File: src/rtl/mdu_pkg.sv
// mdu_pkg: shared definitions for the iterative multiply/divide unit.
//   Op codes (3-bit), FSM state encoding.
package mdu_pkg;

  localparam logic [2:0] MDU_MULT  = 3'd0;
  localparam logic [2:0] MDU_MULTU = 3'd1;
  localparam logic [2:0] MDU_DIV   = 3'd2;
  localparam logic [2:0] MDU_DIVU  = 3'd3;
  localparam logic [2:0] MDU_MTHI  = 3'd4;
  localparam logic [2:0] MDU_MTLO  = 3'd5;

  typedef enum logic [1:0] {
    S_IDLE = 2'd0,
    S_CALC = 2'd1,
    S_FIX  = 2'd2
  } state_t;

endpackage

File: src/rtl/mdu_step.sv
// mdu_step: one combinational iteration of the MDU datapath.
//   acc_i    in  2*WIDTH+1  accumulator {upper W+1 bits, lower W bits}
//   opnd_i   in  WIDTH      multiplicand (mult) or divisor (div), magnitude
//   is_div_i in  1          1: restoring shift-subtract, 0: shift-add
//   acc_o    out 2*WIDTH+1  accumulator after this step
// Mult: lower half starts as multiplier, upper collects partial product,
//   whole thing shifts right. Div: lower half starts as dividend, shifts
//   left into the partial remainder, quotient bits enter at bit 0.
module mdu_step #(
  parameter int WIDTH = 32
) (
  input  logic [2*WIDTH:0] acc_i,
  input  logic [WIDTH-1:0] opnd_i,
  input  logic             is_div_i,
  output logic [2*WIDTH:0] acc_o
);

  logic [WIDTH:0]   sum;
  logic [WIDTH:0]   diff;
  logic [2*WIDTH:0] shl;

  always_comb begin
    sum  = acc_i[2*WIDTH:WIDTH] + (acc_i[0] ? {1'b0, opnd_i} : {(WIDTH+1){1'b0}});
    // Partial remainder never exceeds W bits, so dropping acc_i[2W] is safe.
    shl  = {acc_i[2*WIDTH-1:0], 1'b0};
    diff = shl[2*WIDTH:WIDTH] - {1'b0, opnd_i};
    if (is_div_i) begin
      if (shl[2*WIDTH:WIDTH] >= {1'b0, opnd_i})
        acc_o = {diff, shl[WIDTH-1:1], 1'b1};
      else
        acc_o = shl;
    end else begin
      acc_o = {1'b0, sum, acc_i[WIDTH-1:1]};
    end
  end

endmodule

File: src/rtl/mdu_iter.sv
// mdu_iter: iterative multiply/divide unit with HI/LO registers.
//   MULT/MULTU/DIV/DIVU take WIDTH+1 busy cycles; MTHI/MTLO write in one.
// Ports:
//   clk    in   rising-edge clock
//   reset  in   asynchronous active-low reset
//   start  in   issue request, honoured only when idle
//   op     in   3-bit op code (mdu_pkg)
//   a, b   in   WIDTH operands (rs, rt)
//   cancel in   abort in-flight op (present only with MDU_CANCEL_EN)
//   busy   out  multi-cycle op in progress
//   done   out  one-cycle pulse after HI/LO written by a multi-cycle op
//   hi, lo out  HI/LO registers
// Build option: define MDU_CANCEL_EN to add the cancel port.
module mdu_iter
  import mdu_pkg::*;
#(
  parameter int WIDTH = 32
) (
  input  logic             clk,
  input  logic             reset,
  input  logic             start,
  input  logic [2:0]       op,
  input  logic [WIDTH-1:0] a,
  input  logic [WIDTH-1:0] b,
`ifdef MDU_CANCEL_EN
  input  logic             cancel,
`endif
  output logic             busy,
  output logic             done,
  output logic [WIDTH-1:0] hi,
  output logic [WIDTH-1:0] lo
);

  localparam int CW = $clog2(WIDTH+1);
  localparam int AW = 2*WIDTH+1;
  localparam logic [CW-1:0] LAST = CW'(WIDTH-1);

  state_t           state_q, state_d;
  logic [CW-1:0]    count_q, count_d;
  logic [AW-1:0]    acc_q, acc_d;
  logic [WIDTH-1:0] opnd_q, opnd_d;
  logic             is_div_q, is_div_d;
  logic             neg_res_q, neg_res_d;   // product/quotient needs negation
  logic             neg_rem_q, neg_rem_d;   // remainder takes dividend sign
  logic             dz_q, dz_d;             // divide by zero
  logic             done_q, done_d;
  logic [WIDTH-1:0] hi_q, hi_d;
  logic [WIDTH-1:0] lo_q, lo_d;

  logic [AW-1:0]      acc_step;
  logic               kill;
  logic               is_signed, a_neg, b_neg;
  logic [WIDTH-1:0]   a_abs, b_abs;
  logic [2*WIDTH-1:0] prod_fix;
  logic [WIDTH-1:0]   quo_fix, rem_fix;

`ifdef MDU_CANCEL_EN
  assign kill = cancel;
`else
  assign kill = 1'b0;
`endif

  mdu_step #(.WIDTH(WIDTH)) u_step (
    .acc_i    (acc_q),
    .opnd_i   (opnd_q),
    .is_div_i (is_div_q),
    .acc_o    (acc_step)
  );

  always_comb begin
    state_d   = state_q;
    count_d   = count_q;
    acc_d     = acc_q;
    opnd_d    = opnd_q;
    is_div_d  = is_div_q;
    neg_res_d = neg_res_q;
    neg_rem_d = neg_rem_q;
    dz_d      = dz_q;
    hi_d      = hi_q;
    lo_d      = lo_q;
    done_d    = 1'b0;

    is_signed = (op == MDU_MULT) || (op == MDU_DIV);
    a_neg     = is_signed && a[WIDTH-1];
    b_neg     = is_signed && b[WIDTH-1];
    a_abs     = a_neg ? -a : a;
    b_abs     = b_neg ? -b : b;

    prod_fix  = neg_res_q ? -acc_q[2*WIDTH-1:0] : acc_q[2*WIDTH-1:0];
    // Divide by zero keeps the raw all-ones quotient regardless of signs.
    quo_fix   = (neg_res_q && !dz_q) ? -acc_q[WIDTH-1:0] : acc_q[WIDTH-1:0];
    rem_fix   = neg_rem_q ? -acc_q[2*WIDTH-1:WIDTH] : acc_q[2*WIDTH-1:WIDTH];

    case (state_q)
      S_IDLE: begin
        if (start && !kill) begin
          case (op)
            MDU_MTHI: hi_d = a;
            MDU_MTLO: lo_d = a;
            MDU_MULT, MDU_MULTU, MDU_DIV, MDU_DIVU: begin
              state_d   = S_CALC;
              count_d   = '0;
              is_div_d  = op[1];
              opnd_d    = op[1] ? b_abs : a_abs;
              acc_d     = {{(WIDTH+1){1'b0}}, (op[1] ? a_abs : b_abs)};
              neg_res_d = a_neg ^ b_neg;
              neg_rem_d = a_neg;
              dz_d      = (b == '0);
            end
            default: ;
          endcase
        end
      end
      S_CALC: begin
        if (kill) begin
          state_d = S_IDLE;
        end else begin
          acc_d   = acc_step;
          count_d = count_q + 1'b1;
          if (count_q == LAST) state_d = S_FIX;
        end
      end
      S_FIX: begin
        state_d = S_IDLE;
        if (!kill) begin
          done_d = 1'b1;
          if (is_div_q) begin
            hi_d = rem_fix;
            lo_d = quo_fix;
          end else begin
            hi_d = prod_fix[2*WIDTH-1:WIDTH];
            lo_d = prod_fix[WIDTH-1:0];
          end
        end
      end
      default: state_d = S_IDLE;
    endcase
  end

  always_ff @(posedge clk or negedge reset) begin
    if (!reset) begin
      state_q   <= S_IDLE;
      count_q   <= '0;
      acc_q     <= '0;
      opnd_q    <= '0;
      is_div_q  <= 1'b0;
      neg_res_q <= 1'b0;
      neg_rem_q <= 1'b0;
      dz_q      <= 1'b0;
      done_q    <= 1'b0;
      hi_q      <= '0;
      lo_q      <= '0;
    end else begin
      state_q   <= state_d;
      count_q   <= count_d;
      acc_q     <= acc_d;
      opnd_q    <= opnd_d;
      is_div_q  <= is_div_d;
      neg_res_q <= neg_res_d;
      neg_rem_q <= neg_rem_d;
      dz_q      <= dz_d;
      done_q    <= done_d;
      hi_q      <= hi_d;
      lo_q      <= lo_d;
    end
  end

  assign busy = (state_q != S_IDLE);
  assign done = done_q;
  assign hi   = hi_q;
  assign lo   = lo_q;

endmodule

File: config.mk
export PLATFORM = ihp-sg13g2
export DESIGN_NAME = mdu_iter
export DESIGN_NICKNAME = d
export VERILOG_FILES = /design/src/rtl/mdu_pkg.sv /design/src/rtl/mdu_step.sv /design/src/rtl/mdu_iter.sv
export SDC_FILE = /design/constraint.sdc
export NUM_CORES = 1
export LEC_CHECK = 0
export BUFFER_PORTS_ARGS = -buffer_cell sg13g2_buf_2
export CAP_MARGIN = 20
export CORE_MARGIN = 24
export CORE_UTILIZATION = 50
export DETAILED_ROUTE_END_ITERATION = 12
export PLACE_DENSITY = 0.69
export REMOVE_ABC_BUFFERS = 1
export SYNTH_ARGS = -nofsm -noshare
export SYNTH_HDL_FRONTEND = slang
export SYNTH_HIERARCHICAL = 1
export SYNTH_SLANG_ARGS = --single-unit
File: constraint.sdc
create_clock -name clk -period 3.2 [get_ports clk]
set_input_delay 0.16 -clock clk [delete_from_list [all_inputs] [get_ports clk]]
set_output_delay 0.16 -clock clk [all_outputs]
set_load 0.02 [all_outputs]
File: ihp-sg13g2_excerpts/config.mk
# Some lines of ihp-sg13g2/config.mk
# A value set with ?= is a default, which the design's own settings replace.
export DONT_USE_CELLS += \
sg13g2_lgcp_1 \
sg13g2_sighold \
sg13g2_slgcp_1 \
sg13g2_dfrbp_2
export IO_PLACER_V ?= Metal2
export IO_PLACER_H ?= Metal3
export CORE_MARGIN ?= 17.5
export PLACE_DENSITY ?= 0.65
export MIN_ROUTING_LAYER    ?= Metal2
export MAX_ROUTING_LAYER    ?= Metal5
File: ihp-sg13g2_excerpts/tech.lef
# Some lines of ihp-sg13g2/lef/sg13g2_tech.lef
LAYER Metal1
  TYPE ROUTING ;
  DIRECTION HORIZONTAL ;
  PITCH 0.42 ;
  WIDTH 0.16 ;
END Metal1
LAYER Metal2
  TYPE ROUTING ;
  DIRECTION VERTICAL ;
  PITCH 0.48 ;
  WIDTH 0.20 ;
END Metal2
LAYER Metal3
  TYPE ROUTING ;
  DIRECTION HORIZONTAL ;
  PITCH 0.42 ;
  WIDTH 0.20 ;
END Metal3
LAYER Metal4
  TYPE ROUTING ;
  DIRECTION VERTICAL ;
  PITCH 0.48 ;
  WIDTH 0.20 ;
END Metal4
LAYER Metal5
  TYPE ROUTING ;
  DIRECTION HORIZONTAL ;
  PITCH 0.42 ;
  WIDTH 0.20 ;
END Metal5
# Some lines of ihp-sg13g2/lef/sg13g2_stdcell.lef
SITE CoreSite
  CLASS CORE ;
  SIZE 0.48 BY 3.78 ;
END CoreSite
File: ihp-sg13g2_excerpts/setRC.tcl
# Some lines of ihp-sg13g2/setRC.tcl
# kohm/um and pF/um, for estimates until the routed wires are extracted.
set_layer_rc -layer Metal2 -resistance 2.53519E-03 -capacitance 1.69121E-04
set_layer_rc -layer Metal3 -resistance 1.54329E-03 -capacitance 1.82832E-04
set_layer_rc -layer Metal4 -resistance 6.31424E-04 -capacitance 1.66454E-04
set_layer_rc -layer Metal5 -resistance 6.84051E-04 -capacitance 8.57431E-05
set_wire_rc -signal -resistance 2.07259E-03 -capacitance 1.73072E-04
set_wire_rc -clock -resistance 2.48603E-03 -capacitance 1.44812E-04
File: ihp-sg13g2_excerpts/cells.lib
/* Excerpt of the cell library that the flow read, with its values unchanged. Cells: for some kinds
   of gate, the type with the most total area after synthesis of the first run. Some cells of the
   worst setup path after synthesis of the first run are included. Delay tables are given for some
   arcs of that path, cut to the rows and columns near its slews and loads. Of an arc's conditions,
   only those that set its delay on the path are kept. Everything else is left out. */
/* ihp-sg13g2/lib/sg13g2_stdcell_typ_1p20V_25C.lib */
library (sg13g2_stdcell_typ_1p20V_25C) {
  delay_model : table_lookup;
  capacitive_load_unit (1,pf);
  leakage_power_unit : "1pW";
  time_unit : "1ns";
  voltage_unit : "1V";
  nom_temperature : 25;
  nom_voltage : 1.2;
  operating_conditions (sg13g2_stdcell_typ_1p20V_25C) {
    process : 1;
    temperature : 25;
    voltage : 1.2;
  }
  lu_table_template (TIMING_DELAY_7x7ds1) {
    variable_1 : input_net_transition;
    variable_2 : total_output_net_capacitance;
  }
  cell (sg13g2_a221oi_1) {
    area : 14.5152;
    pin (Y) {
      direction : "output";
      function : "!((A1*A2)+(B1*B2)+C1)";
      timing () {
        related_pin : "A2";
        timing_sense : negative_unate;
        timing_type : combinational;
        when : "(A1 * B1 * !B2 * !C1)";
        cell_rise (TIMING_DELAY_7x7ds1) {
          index_1 ("0.0966, 0.174");
          index_2 ("0.001, 0.0234");
          values ( \
            "0.148888, 0.349803", \
            "0.16945, 0.373222" \
          );
        }
      }
    }
    pin (A1) {
      direction : "input";
      capacitance : 0.00296655;
    }
    pin (A2) {
      direction : "input";
      capacitance : 0.00300247;
    }
    pin (B1) {
      direction : "input";
      capacitance : 0.00292453;
    }
    pin (B2) {
      direction : "input";
      capacitance : 0.00302059;
    }
    pin (C1) {
      direction : "input";
      capacitance : 0.0028559;
    }
  }
  cell (sg13g2_and2_1) {
    area : 9.072;
    pin (X) {
      direction : "output";
      function : "(A*B)";
      timing () {
        related_pin : "B";
        timing_sense : positive_unate;
        timing_type : combinational;
        cell_rise (TIMING_DELAY_7x7ds1) {
          index_1 ("0.0966, 0.174");
          index_2 ("0.001, 0.0234");
          values ( \
            "0.101782, 0.171414", \
            "0.12286, 0.19369" \
          );
        }
      }
    }
    pin (A) {
      direction : "input";
      capacitance : 0.00254256;
    }
    pin (B) {
      direction : "input";
      capacitance : 0.00253612;
    }
  }
  cell (sg13g2_buf_8) {
    area : 23.5872;
    pin (X) {
      direction : "output";
      function : "A";
      timing () {
        related_pin : "A";
        timing_sense : positive_unate;
        timing_type : combinational;
        cell_rise (TIMING_DELAY_7x7ds1) {
          index_1 ("0.0186, 0.0966, 0.174");
          index_2 ("0.001, 0.1872, 0.312");
          values ( \
            "0.0558704, 0.128711, 0.172578", \
            "0.0936785, 0.167695, 0.211413", \
            "0.118276, 0.194256, 0.23788" \
          );
        }
      }
    }
    pin (A) {
      direction : "input";
      capacitance : 0.00856578;
    }
  }
  cell (sg13g2_dfrbpq_1) {
    area : 48.9888;
    cell_leakage_power : 510.516;
    pin (Q) {
      direction : "output";
      function : "IQ";
    }
    pin (CLK) {
      direction : "input";
      capacitance : 0.00276968;
    }
    pin (D) {
      direction : "input";
      capacitance : 0.00141962;
    }
    pin (RESET_B) {
      direction : "input";
      capacitance : 0.00508666;
    }
    ff (IQ,IQN) {
      clear : "RESET_B'";
      clocked_on : "CLK";
      next_state : "D";
    }
  }
  cell (sg13g2_inv_1) {
    area : 5.4432;
    pin (Y) {
      direction : "output";
      function : "!(A)";
      timing () {
        related_pin : "A";
        timing_sense : negative_unate;
        timing_type : combinational;
        cell_fall (TIMING_DELAY_7x7ds1) {
          index_1 ("0.0186, 0.0966, 0.174");
          index_2 ("0.001, 0.0234");
          values ( \
            "0.0198838, 0.0721482", \
            "0.0396842, 0.11785", \
            "0.0504068, 0.151895" \
          );
        }
      }
    }
    pin (A) {
      direction : "input";
      capacitance : 0.00286745;
    }
  }
  cell (sg13g2_o21ai_1) {
    area : 9.072;
    cell_leakage_power : 126.64;
    pin (Y) {
      direction : "output";
      function : "!((A1+A2)*B1)";
      timing () {
        related_pin : "B1";
        timing_sense : negative_unate;
        timing_type : combinational;
        when : "(!A1 * A2)";
        cell_fall (TIMING_DELAY_7x7ds1) {
          index_1 ("0.174, 0.3294");
          index_2 ("0.001, 0.0234");
          values ( \
            "0.0623565, 0.198658", \
            "0.0764785, 0.250706" \
          );
        }
      }
    }
    pin (A1) {
      direction : "input";
      capacitance : 0.00337155;
    }
    pin (A2) {
      direction : "input";
      capacitance : 0.0033406;
    }
    pin (B1) {
      direction : "input";
      capacitance : 0.00320963;
    }
  }
  cell (sg13g2_xnor2_1) {
    area : 14.5152;
    cell_leakage_power : 194.767;
    pin (Y) {
      direction : "output";
      function : "!(A^B)";
    }
    pin (A) {
      direction : "input";
      capacitance : 0.00562179;
    }
    pin (B) {
      direction : "input";
      capacitance : 0.00508831;
    }
  }
}
==> Use of the excerpt's cells after synthesis of the first run <==
{ "synth_cell_usage": {"columns": ["cell_type", "count", "area_um2"], "rows": [
  ["dfrbpq_1", 174, 8524.1],
  ["xnor2_1", 168, 2438.6],
  ["o21ai_1", 240, 2177.3],
  ["a221oi_1", 83, 1204.8],
  ["inv_1", 107, 582.4],
  ["buf_8", 20, 471.7],
  ["and2_1", 34, 308.4],
  ["other types (31)", 1370, 13877.5],
  ["all cells", 2196, 29584.8]
]} }

==> Cell delays on the worst setup path before layout of the first run <==
No wires, ideal clock.
{ "synth_launch": {"kind": "flip-flop to flip-flop", "launch_clk_at_ns": 0.0000} }
{ "synth_arcs": {"columns": ["cell_type", "pins", "edge_in_out", "in_slew_ns", "output_load_pF", "cell_delay_ns", "t_out_ns"], "rows": [
  ["dfrbpq_1", "CLK->Q", "rise->rise", 0.0000, 0.0234, 0.2125, 0.2125],
  ["buf_8", "A->X", "rise->rise", 0.1032, 0.0329, 0.1085, 0.3210],
  ["nor2b_1", "A->Y", "rise->fall", 0.0334, 0.0114, 0.0521, 0.3731],
  ["nor4_2", "B->Y", "fall->rise", 0.0489, 0.0106, 0.1737, 0.5468],
  ["and2_1", "B->X", "rise->rise", 0.1509, 0.0029, 0.1226, 0.6694],
  ["a221oi_1", "B1->Y", "rise->fall", 0.0293, 0.0113, 0.0943, 0.7638],
  ["a221oi_1", "A2->Y", "fall->rise", 0.1228, 0.0092, 0.2299, 0.9936],
  ["o21ai_1", "B1->Y", "rise->fall", 0.1852, 0.0036, 0.0792, 1.0728],
  ["buf_4", "A->X", "fall->fall", 0.0614, 0.0174, 0.0944, 1.1672],
  ["nand4_1", "B->Y", "fall->rise", 0.0297, 0.0031, 0.0416, 1.2088],
  ["nand4_1", "C->Y", "rise->fall", 0.0542, 0.0109, 0.1705, 1.3793],
  ["a21oi_2", "B1->Y", "fall->rise", 0.1589, 0.0114, 0.1151, 1.4944],
  ["nor3_2", "A->Y", "rise->fall", 0.0938, 0.0094, 0.0686, 1.5630],
  ["or4_1", "C->X", "fall->fall", 0.0442, 0.0060, 0.1940, 1.7570],
  ["a21oi_2", "A2->Y", "fall->rise", 0.0517, 0.0179, 0.1133, 1.8703],
  ["o21ai_1", "A1->Y", "rise->fall", 0.1018, 0.0036, 0.0862, 1.9564],
  ["buf_4", "A->X", "fall->fall", 0.0555, 0.0336, 0.1029, 2.0594],
  ["buf_8", "A->X", "fall->fall", 0.0411, 0.0296, 0.0839, 2.1432],
  ["a221oi_1", "B2->Y", "fall->rise", 0.0273, 0.0051, 0.1472, 2.2905],
  ["xnor2_1", "B->Y", "rise->rise", 0.1333, 0.0031, 0.1169, 2.4073],
  ["a21oi_1", "A2->Y", "rise->fall", 0.0748, 0.0030, 0.0732, 2.4806],
  ["a22oi_1", "B2->Y", "fall->rise", 0.0573, 0.0029, 0.0743, 2.5549],
  ["inv_1", "A->Y", "rise->fall", 0.0755, 0.0014, 0.0357, 2.5906]
]} }
{ "synth_capture": {"arrival_ns": 2.5906, "required_ns": 3.0814, "path_slack_ns": 0.4908} }

==> reports/results.tsv, run 1 <==
stage	metric	value	unit
setup_path	r2r-end	acc_q[32]	
synth	synth_area	29600	µm²
setup_path	cp_max_fo	8	
setup_path	reg2reg_slack	120	ps
route	metal3RoutedLength	34700	µm
floorplanning	die_w	291	µm
synth	synth_largest_area_cell	dfrbpq_1	
route	drc	0	
synth	synthFlopType	dfrbpq_1	
setup_path	r2r_start	opnd_q[1]	
global_route	grt_max_degree	17	
route	via_count	17532	
sta	worst_pin_slew	802	ps
sta	min_period	3080	ps
route	wl_per_cell	32.0	µm
route	wirelength	79400	µm
placed_design	io_buffers	135	
synth	ys_ff_latch	174	
flow_run	maxCapViolations	0	
pwr	power.leakage	1750	nW
global_route	grt_pass1_wl	119000	µm
setup_path	startpoint_type	flip-flop	
sta	drv_slew	0	
clock_network	clk_latency	380	ps
finish	antenna_cells	0	
pwr	ir_drop	23.1	mV
finish	fin_nets	2542	
finish	fillers	3297	
global_route	antenna_found_initial	0	
sta	tns	0	ps
floorplanning	rows	63	
sta	whs	37.6	ps
sta	timing.slew.headroom	68.0	%
global_route	grt_usage	12.1	%
sta	fmax	325	MHz
route	via_per_inst	7.06	
synth	synth_top_area_share	28.8	%
synth	yosysWarnings	4	
synth	ys_top_cells_by_area	dfrbpq_1, xnor2_1, o21ai_1	
sta	drv_fanout	1	
sta	rsz0062_at_grt	true	
setup_path	worst_setup_path_end_kind	flip-flop	
synth	synth-seq-area-share	28.8	%
clock_network	cts-htree-levels	5	
finish	drive_above_1_share	11.0	%
sta	final.setup_skew	7.69	ps
outcome	status	finished with violations	
clock_network	cts_tree	done	
clock_network	cts-root-to-sink-buffers	3	
synth	synth_cell_types	38	
floorplanning	fp.dieH	291	µm
setup_path	critPathRequiredTime	3460	ps
synth	synth.most_common_cell	o21ai_1	
route	dr_wl_metal4	6040	µm
setup_path	arrival	3340	ps
clock_network	cts_root_buf	buf_8	
route	initialDrtViolationCount	1459	
sta	fin_crit_sh	96.2	%
outcome	violations	max-fanout violations	
clock_network	clock-sinks	174	
sta	hold_violations	0	
floorplanning	io-pin-count	136	
pwr	powerDensity	514	nW/µm²
synth	syn_inst	2196	
floorplanning	die-area	84800	µm²
route	wl_metal2	38600	µm
clock_network	cts_buffers	49	
pwr	power	16.8	mW
hold_path	hp-class	in2async	
finish	areaGrowthSynthToFinish	10.2	%
clock_network	clk_pin_slew	30	ps
synth	syn_area_per_cell	13.5	µm²
placed_design	gp_congestion	0.549	
placed_design	dp_hpwl	63800	µm
global_route	grt_pass1_vias	16487	
route	drtPass1Iterations	5	
route	ant_nets	0	
floorplanning	start_util	51.2	%
setup_path	reg2reg_depth	22	
finish	fin_cells	2484	
floorplanning	core_area	57800	µm²
sta	setup_viol	0	
setup_path	worstSetupPathType	reg2reg	
synth	synth_commonest_cells	o21ai_1, nand2_1, dfrbpq_1	
placed_design	dpl.cell_count	2385	
global_route	grt-ovfl-total	0	
floorplanning	taps	0	
registers in the layout, summed over array words and instances, names as in the netlist:
name and flops:
lo 32, state_q 2, opnd_q 32, done 1, is_div_q 1, count_q 6
dz_q 1, acc_q 65, hi 32, neg_rem_q 1, neg_res_q 1
metrics by stage:
step | setup WS [ps] | utilization (%) | cell area (µm²)
after floorplan | -278 | - | 27400
after global placement | 114 | 53.0 | 30600
after detailed placement | -26.7 | 53.0 | 30600
after CTS | 0.340 | 55.7 | 32200
after global routing | -86.1 | 56.3 | 32600
final | 123 | 56.3 | 32600
layer usage:
layer,vias to the layer above,track usage [%],part of all wire [%]
Metal4,15,0.621,7.6
Metal5,-,0,0.17
Metal2,8308,29.9,49
Metal3,921,18.9,44
Metal1,8288,-,-
power breakdown:
group,switching [mW],internal (mW)
logic,5.28,3.90
clock network,0.779,1.50
registers,0.863,4.44
how the worst max path moves through the flow:
stage / to / slack, ps / startpoint / cells after the start
after floorplan: acc_q[63] / -280 / acc_q[0] / 18
after CTS: acc_q[35] / 0.3 / acc_q[33] / 21
after global placement: acc_q[0] / 110 / opnd_q[1] / 19
final: acc_q[32] / 120 / opnd_q[1] / 22
after detailed placement: acc_q[35] / -30 / opnd_q[5] / 20
after global routing: acc_q[35] / -90 / opnd_q[1] / 22
cell usage in the layout, fill, tap and decap left out, types with 46 or more instances in the layout:
master    instances
buf_1           268
o21ai_1         240
nand2_1         221
xnor2_1         168
dfrbpq_1        164
buf_2           162
a21oi_1         160
nor2_1          148
inv_1           121
mux2_1          110
a221oi_1         83
xor2_1           70
a22oi_1          70
nand2b_1         55
nor3_1           50
nand3_1          47
nor2b_1          46
area by class of cell:
class	instances	area, µm²	area share [%]
Clock inverter	14	76.2	0.234
Multi-Input combinational cell	1701	18300	56.2
Timing Repair Buffer	438	3560	10.9
Sequential cell	174	8540	26.2
Clock buffer	49	1500	4.62
Inverter	108	593	1.82
cells by family after synthesis:
logic type             synth area share [%]
flip-flops                             28.8
AND/OR/NAND/NOR                        22.8
multiplexers                           6.75
AO/OA/AOI/OAI                          20.5
buffers and inverters                  9.44
XOR/XNOR                               11.7
timing repair:
item | in CTS | in global routing
setup endpoints to repair | 22 | 34
resized for setup | 0 | 33
setup buffers | 2 | 36
hold buffers | 0 | 0
pin swaps | 2 | 37
worst max-delay path: stages, from the launching register on:
cell and delay [ps]:
dfrbpq_2 210, buf_8 90, nand2b_2 30, a221oi_1 80, buf_2 120, nor3_2 150
a221oi_1 140, a221oi_1 270, o21ai_1 180, nand4_1 100, nand4_1 180, a21oi_2 130
nor3_2 70, or4_1 200, a21oi_2 110, o21ai_1 140, buf_4 140, buf_1 80
a221oi_1 200, xnor2_1 150, a21oi_1 90, a22oi_1 80, inv_1 50
Note: power is estimated with default switching activity, not from simulation.
==> run 2, diff against run 1 <==
- CTS_BUF_LIST: not set -> sg13g2_buf_8
- clock period: 3.2 -> 3.5 ns (I/O delays scaled with it)
==> reports/results.tsv, run 2 (same netlist as run 1, synthesis figures left out) <==
stage	metric	value	unit	change
pwr	power.leakage	1770	nW	was 1750 nW
pwr	ir_drop	9.49	mV	was 23.1 mV
floorplanning	die_w	291	µm	unchanged
route	ant_nets	0		unchanged
sta	tns	0	ps	unchanged
placed_design	dpl.cell_count	2369		was 2385
clock_network	holdBufCountCts	0		unchanged
clock_network	cts_resized	0		unchanged
route	dr_wl_metal4	6570	µm	was 6040 µm
setup_path	worst_setup_path_end_kind	flip-flop		unchanged
sta	rsz0062_at_grt	false		was true
route	via_per_inst	7.03		was 7.06
outcome	violations	max-fanout violations		unchanged
setup_path	r2r-end	acc_q[37]		was acc_q[32]
outcome	status	finished with violations		unchanged
sta	drv_fanout	1		unchanged
setup_path	cp_num_cells	21		was 22
flow_run	maxCapViolations	0		unchanged
global_route	grt_usage	11.8	%	was 12.1%
finish	antenna_cells	0		unchanged
finish	fin_cells	2445		was 2484
global_route	grt_pass1_vias	16221		was 16487
global_route	grt-ovfl-total	0		unchanged
route	via_count	17186		was 17532
finish	largest-register	acc_q		unchanged
sta	drv_slew	0		unchanged
finish	largest_reg_flops	65		unchanged
setup_path	arrival	3440	ps	was 3340 ps
sta	fin_crit_sh	92.7	%	was 96.2%
finish	drive_above_1_share	9.41	%	was 11.0%
pwr	powerDensity	460	nW/µm²	was 514 nW/µm²
route	highest_layer	Metal5		unchanged
floorplanning	start_util	51.2	%	unchanged
pwr	clock_power_share	11.5	%	was 13.6%
clock_network	cts_root_buf	buf_8		unchanged
setup_path	critPathRequiredTime	3700	ps	was 3460 ps
clock_network	cts_tree	done		unchanged
sta	setup_viol	0		unchanged
finish	fin_nets	2503		was 2542
floorplanning	fp.dieH	291	µm	unchanged
pwr	comb_power_share	55.5	%	was 54.8%
pwr	p_int	8.50	mW	was 9.83 mW
finish	most-common-layout-cells	buf_1, o21ai_1, nand2_1		unchanged
route	metal3RoutedLength	33900	µm	was 34700 µm
pwr	swShare	41.9	%	was 41.3%
setup_path	reg2reg_depth	21		was 22
clock_network	cts-root-to-sink-buffers	3		unchanged
setup_path	worstSetupPathType	reg2reg		unchanged
setup_path	r2r_start	acc_q[32]		was opnd_q[1]
route	initialDrtViolationCount	1468		was 1459
route	drtPass1Iterations	5		unchanged
floorplanning	rows	63		unchanged
sta	final.setup_skew	12.2	ps	was 7.69 ps
finish	areaGrowthSynthToFinish	7.44	%	was 10.2%
floorplanning	io-pin-count	136		unchanged
route	drc	0		unchanged
sta	min_period	3250	ps	was 3080 ps
clock_network	clock-sinks	174		unchanged
clock_network	clk_pin_slew	30	ps	about the same
route	wirelength	78200	µm	was 79400 µm
setup_path	reg2reg_slack	250	ps	was 120 ps
setup_path	cpMostUsedCell	a221oi_1		unchanged
placed_design	gp_congestion	0.543		was 0.549
setup_path	slowest_delay	260	ps	was 270 ps
setup_path	startpoint_type	flip-flop		unchanged
route	wl_per_cell	32.0	µm	about the same
sta	worst_pin_slew	971	ps	was 802 ps
setup_path	crit_path_top_delay_cell	a221oi_1		unchanged
setup_path	worstPathCellList	nand2b_2 > a221oi_1 > o21ai_1 > a221oi_1 > a221oi_1 > o21ai_1 > buf_2 > nand4_1 > nand4_1 > a21oi_2 > nor3_2 > or4_1 > a21oi_2 > o21ai_1 > buf_2 > buf_1 > a221oi_1 > xnor2_1 > a21oi_1 > a22oi_1 > inv_1		was buf_8 > nand2b_2 > a221oi_1 > buf_2 > nor3_2 > a221oi_1 > a221oi_1 > o21ai_1 > nand4_1 > nand4_1 > a21oi_2 > nor3_2 > or4_1 > a21oi_2 > o21ai_1 > buf_4 > buf_1 > a221oi_1 > xnor2_1 > a21oi_1 > a22oi_1 > inv_1
pwr	power.switching	6.14	mW	was 6.92 mW
sta	timing.slew.headroom	61.3	%	was 68.0%
setup_path	path_buf_inv	4		was 5
clock_network	cts_buffers	49		unchanged
sta	fmax	308	MHz	was 325 MHz
floorplanning	taps	0		unchanged
route	wl_metal2	37500	µm	was 38600 µm
placed_design	dp_hpwl	63600	µm	was 63800 µm
global_route	grt_pass1_wl	117000	µm	was 119000 µm
hold_path	hp-class	in2async		unchanged
floorplanning	die-area	84800	µm²	unchanged
setup_path	startpoint	acc_q[32]		was opnd_q[1]
pwr	pwr-share-seq	33.0	%	was 31.6%
floorplanning	core_area	57800	µm²	unchanged
global_route	antenna_found_initial	0		unchanged
setup_path	setup.worst_path.end	acc_q[37]		was acc_q[32]
placed_design	io_buffers	135		unchanged
setup_path	cp_max_fo	8		unchanged
finish	final_common_cell	buf_1		unchanged
global_route	grt_max_degree	17		unchanged
sta	hold_violations	0		unchanged
clock_network	cts-htree-levels	5		unchanged
clock_network	clk_latency	320	ps	was 380 ps
setup_path	path_delay_family	compound AO/OA/AOI/OAI gates		unchanged
==> run 2: cell count changes in the layout (fill, tap and decap cells not counted), sizes merged <==
cell  delta
buf     -39
==> run 2: routing by layer <==
metal / global-route usage [%] / up-vias
Metal1: - / 8221
Metal3: 18.5 / 910
Metal4: 1.22 / 16
Metal2: 28.8 / 8039
Metal5: 0 / -
==> run 2: cell type report <==
type                    instances  area (µm²)
fillers                      3379       26000
inverters                     108         593
clock buffers                  49        1160
repair buffers                399        3170
flip-flops and latches        174        8520
clock inverters                14        76.2
multi-input cells            1701       18300
==> run 2: stage by stage <==
step                      utilization [%]  power (mW)  setup slack, ps  hold slack, ps  area, µm²
after floorplan                         -        10.3             22.5             271      27400
after global placement               52.7        12.6              287             273      30500
after detailed placement             52.7        12.7              144             275      30500
after CTS                            54.8        14.4              131            88.8      31700
after global routing                 55.0        15.6             6.51            83.7      31800
final                                55.0        14.6              255             109      31800
==> run 2: worst min-delay path by stage <==
stage	end	cells past startpoint	slack, ps	from
2_1_floorplan	acc_q[0]	0	270	reset
3_3_place_gp	opnd_q[30]	2	270	opnd_q[30]
3_5_place_dp	opnd_q[30]	2	280	opnd_q[30]
4_1_cts	hi[18]	3	90	a[18]
5_1_grt	acc_q[6]	1	80	reset
6_report	acc_q[6]	1	110	reset
==> run 2: worst register-to-register path, stage delays in order (launching register included) <==
cell,delay (ps)
dfrbpq_1,250
nand2b_2,130
a221oi_1,130
o21ai_1,170
a221oi_1,150
a221oi_1,260
o21ai_1,90
buf_2,120
nand4_1,60
nand4_1,230
a21oi_2,140
nor3_2,80
or4_1,210
a21oi_2,130
o21ai_1,150
buf_2,170
buf_1,100
a221oi_1,210
xnor2_1,140
a21oi_1,90
a22oi_1,90
inv_1,40
==> run 2: timing repair <==
item                       in CTS  in global routing
setup buffers                   0                 13
setup endpoints to repair       0                 29
hold endpoints to repair        0                  0
==> run 2: power by group through the flow <==
stage	Combinational (mW)	Sequential [mW]	Clock, mW
after global routing	8.90	4.93	1.77
final	8.12	4.83	1.69
after detailed placement	7.88	4.84	0
after global placement	7.77	4.80	0
after CTS	7.94	4.82	1.68
after floorplan	5.18	5.12	0
==> run 3, diff against run 2 <==
- ABC_AREA: not set -> 0
- CTS_CLUSTER_SIZE: not set -> 8
- RECOVER_POWER: not set -> 25
==> reports/results.tsv, run 3 (same netlist as run 1, synthesis figures left out) <==
stage	metric	value	unit	change
outcome	violations	max-fanout violations		unchanged
global_route	antenna_found_initial	0		unchanged
pwr	power.leakage	1770	nW	about the same
finish	most-common-layout-cells	buf_1, o21ai_1, nand2_1		unchanged
setup_path	crit_path_top_delay_cell	or4_1		was a221oi_1
route	initialDrtViolationCount	1404		was 1468
route	drtPass1Iterations	5		unchanged
route	metal3RoutedLength	34000	µm	was 33900 µm
route	dr_wl_metal4	6260	µm	was 6570 µm
setup_path	slowest_delay	260	ps	about the same
clock_network	clk_latency	330	ps	was 320 ps
hold_path	hp-start	a[27]		
sta	min_period	3270	ps	was 3250 ps
hold_path	hold_end	hi[27]		
finish	fillers	3399		was 3379
clock_network	cts-htree-levels	5		unchanged
setup_path	cpMostUsedCell	a221oi_1		unchanged
clock_network	cts_tree	done		unchanged
route	wirelength	78100	µm	was 78200 µm
placed_design	dp_hpwl	63600	µm	unchanged
finish	largest_reg_flops	65		unchanged
sta	timing.slew.headroom	59.4	%	was 61.3%
global_route	grt_max_degree	17		unchanged
setup_path	reg2reg_depth	20		was 21
route	via_count	17222		was 17186
sta	tns	0	ps	unchanged
setup_path	worstSetupPathType	reg2reg		unchanged
floorplanning	start_util	51.2	%	unchanged
setup_path	arrival	3470	ps	was 3440 ps
sta	hold_violations	0		unchanged
flow_run	maxCapViolations	0		unchanged
placed_design	io_buffers	135		unchanged
outcome	status	finished with violations		unchanged
setup_path	cp_max_fo	7		was 8
pwr	power.switching	6.14	mW	about the same
global_route	grt-ovfl-total	0		unchanged
setup_path	path_buf_inv	3		was 4
hold_path	hp-class	in2reg		was in2async
setup_path	startpoint_type	flip-flop		unchanged
sta	drv_slew	0		unchanged
setup_path	worst_setup_path_end_kind	flip-flop		unchanged
floorplanning	taps	0		unchanged
sta	setup_viol	0		unchanged
route	drc	0		unchanged
setup_path	worstPathCellList	buf_1 > a21o_1 > a221oi_1 > nor3_1 > a21o_1 > a221oi_1 > buf_1 > nand3b_1 > a221oi_1 > or4_1 > a221oi_1 > or2_1 > nand3_1 > a21oi_1 > a22oi_1 > nor3_1 > xnor2_1 > a22oi_1 > a22oi_1 > inv_1		was nand2b_2 > a221oi_1 > o21ai_1 > a221oi_1 > a221oi_1 > o21ai_1 > buf_2 > nand4_1 > nand4_1 > a21oi_2 > nor3_2 > or4_1 > a21oi_2 > o21ai_1 > buf_2 > buf_1 > a221oi_1 > xnor2_1 > a21oi_1 > a22oi_1 > inv_1
global_route	use_metal2	28.8	%	unchanged
pwr	ir_drop	9.48	mV	was 9.49 mV
route	via_per_inst	7.04		was 7.03
pwr	powerDensity	460	nW/µm²	about the same
sta	fin_crit_sh	93.3	%	was 92.7%
global_route	grt_usage	11.8	%	unchanged
global_route	grt_pass1_wl	117000	µm	unchanged
global_route	grt-busiest-layer	Metal2		unchanged
clock_network	holdBufCountCts	0		unchanged
setup_path	path_delay_family	compound AO/OA/AOI/OAI gates		unchanged
sta	drv_fanout	1		unchanged
setup_path	cp_num_cells	20		was 21
clock_network	cts_root_buf	buf_8		unchanged
setup_path	critPathRequiredTime	3700	ps	about the same
clock_network	clk_pin_slew	30	ps	about the same
floorplanning	die-area	84800	µm²	unchanged
floorplanning	die_w	291	µm	unchanged
setup_path	r2r-end	acc_q[62]		was acc_q[37]
finish	final_common_cell	buf_1		unchanged
floorplanning	rows	63		unchanged
pwr	p_int	8.47	mW	was 8.50 mW
finish	largest-register	acc_q		unchanged
hold_path	worstHoldPathCells	3		
floorplanning	core_area	57800	µm²	unchanged
clock_network	cts-root-to-sink-buffers	3		unchanged
setup_path	r2r_start	opnd_q[5]		was acc_q[32]
finish	drive_above_1_share	8.26	%	was 9.41%
pwr	clock_power_share	11.5	%	about the same
setup_path	reg2reg_slack	230	ps	was 250 ps
route	ant_nets	0		unchanged
global_route	grt_pass1_vias	16221		unchanged
sta	fmax	306	MHz	was 308 MHz
global_route	gr-usage-metal4	1.22	%	unchanged
pwr	comb_power_share	55.4	%	was 55.5%
pwr	pwr-share-seq	33.0	%	about the same
clock_network	cts_buffers	49		unchanged
route	wl_metal2	37700	µm	was 37500 µm
floorplanning	io-pin-count	136		unchanged
sta	final.setup_skew	13.0	ps	was 12.2 ps
sta	worst_pin_slew	1020	ps	was 971 ps
sta	rsz0062_at_grt	false		unchanged
finish	areaGrowthSynthToFinish	7.27	%	was 7.44%
placed_design	gp_congestion	0.543		unchanged
global_route	gr-usage-metal3	18.5	%	unchanged
pwr	power	14.6	mW	about the same
finish	fin_nets	2503		unchanged
pwr	swShare	42.0	%	was 41.9%
clock_network	clock-sinks	174		unchanged
finish	antenna_cells	0		unchanged
floorplanning	fp.dieH	291	µm	unchanged
route	wl_per_cell	32.0	µm	about the same
run 3: changes by cell type in the layout (fill, tap and decap cells not counted):
cell and change:
buf_1 +28, buf_2 -28
run 3: tightest hold or removal path: cells and delay by family:
kind                   cells  cell delay (ps)
buffers and inverters      1               80
AOI/OAI and AO/OA          2              140
run 3: power groups by stage:
stage | sequential (mW) | clock (mW) | combinational, mW
finish | 4.82 | 1.69 | 8.10
global route | 4.93 | 1.77 | 8.87
CTS | 4.82 | 1.68 | 7.94
detailed placement | 4.84 | 0 | 7.88
global placement | 4.80 | 0 | 7.77
floorplan | 5.12 | 0 | 5.18
run 3: metrics by stage:
step	std cells	area, µm²	hold WS, ps	utilization (%)	setup WS (ps)
2_1_floorplan	1983	27400	271	-	22.5
3_3_place_gp	2369	30500	273	52.7	287
3_5_place_dp	2369	30500	275	52.7	144
4_1_cts	2432	31700	88.8	54.8	131
5_1_grt	2445	31700	86.9	54.9	6.51
6_report	2445	31700	117	54.9	234
run 3: per-layer routing:
layer   vias up  part of all wire [%]
Metal5        -                  0.21
Metal3      871                    44
Metal1     8220                     -
Metal4       22                   8.0
Metal2     8109                    48
run 3: timing repair:
action,4_1_cts,5_1_grt
endpoints found under the setup margin,0,29
setup buffers,0,13
gates resized for setup,0,0
run 3: cell type report:
type	instances	area, µm²	share of cell area, %
clock buffer	49	1160	3.64
sequential	174	8520	26.9
clock inverter	14	76.2	0.240
inverter	108	593	1.87
multi-input combinational	1701	18300	57.6
timing repair buffer	399	3120	9.83
run 3: worst max path at each step:
stage	slack (ps)	to	startpoint
after floorplan	20	acc_q[63]	acc_q[0]
after global placement	290	acc_q[0]	acc_q[32]
after detailed placement	140	acc_q[37]	opnd_q[5]
after CTS	130	acc_q[37]	opnd_q[5]
after global routing	7	acc_q[0]	opnd_q[0]
final	230	acc_q[62]	opnd_q[5]
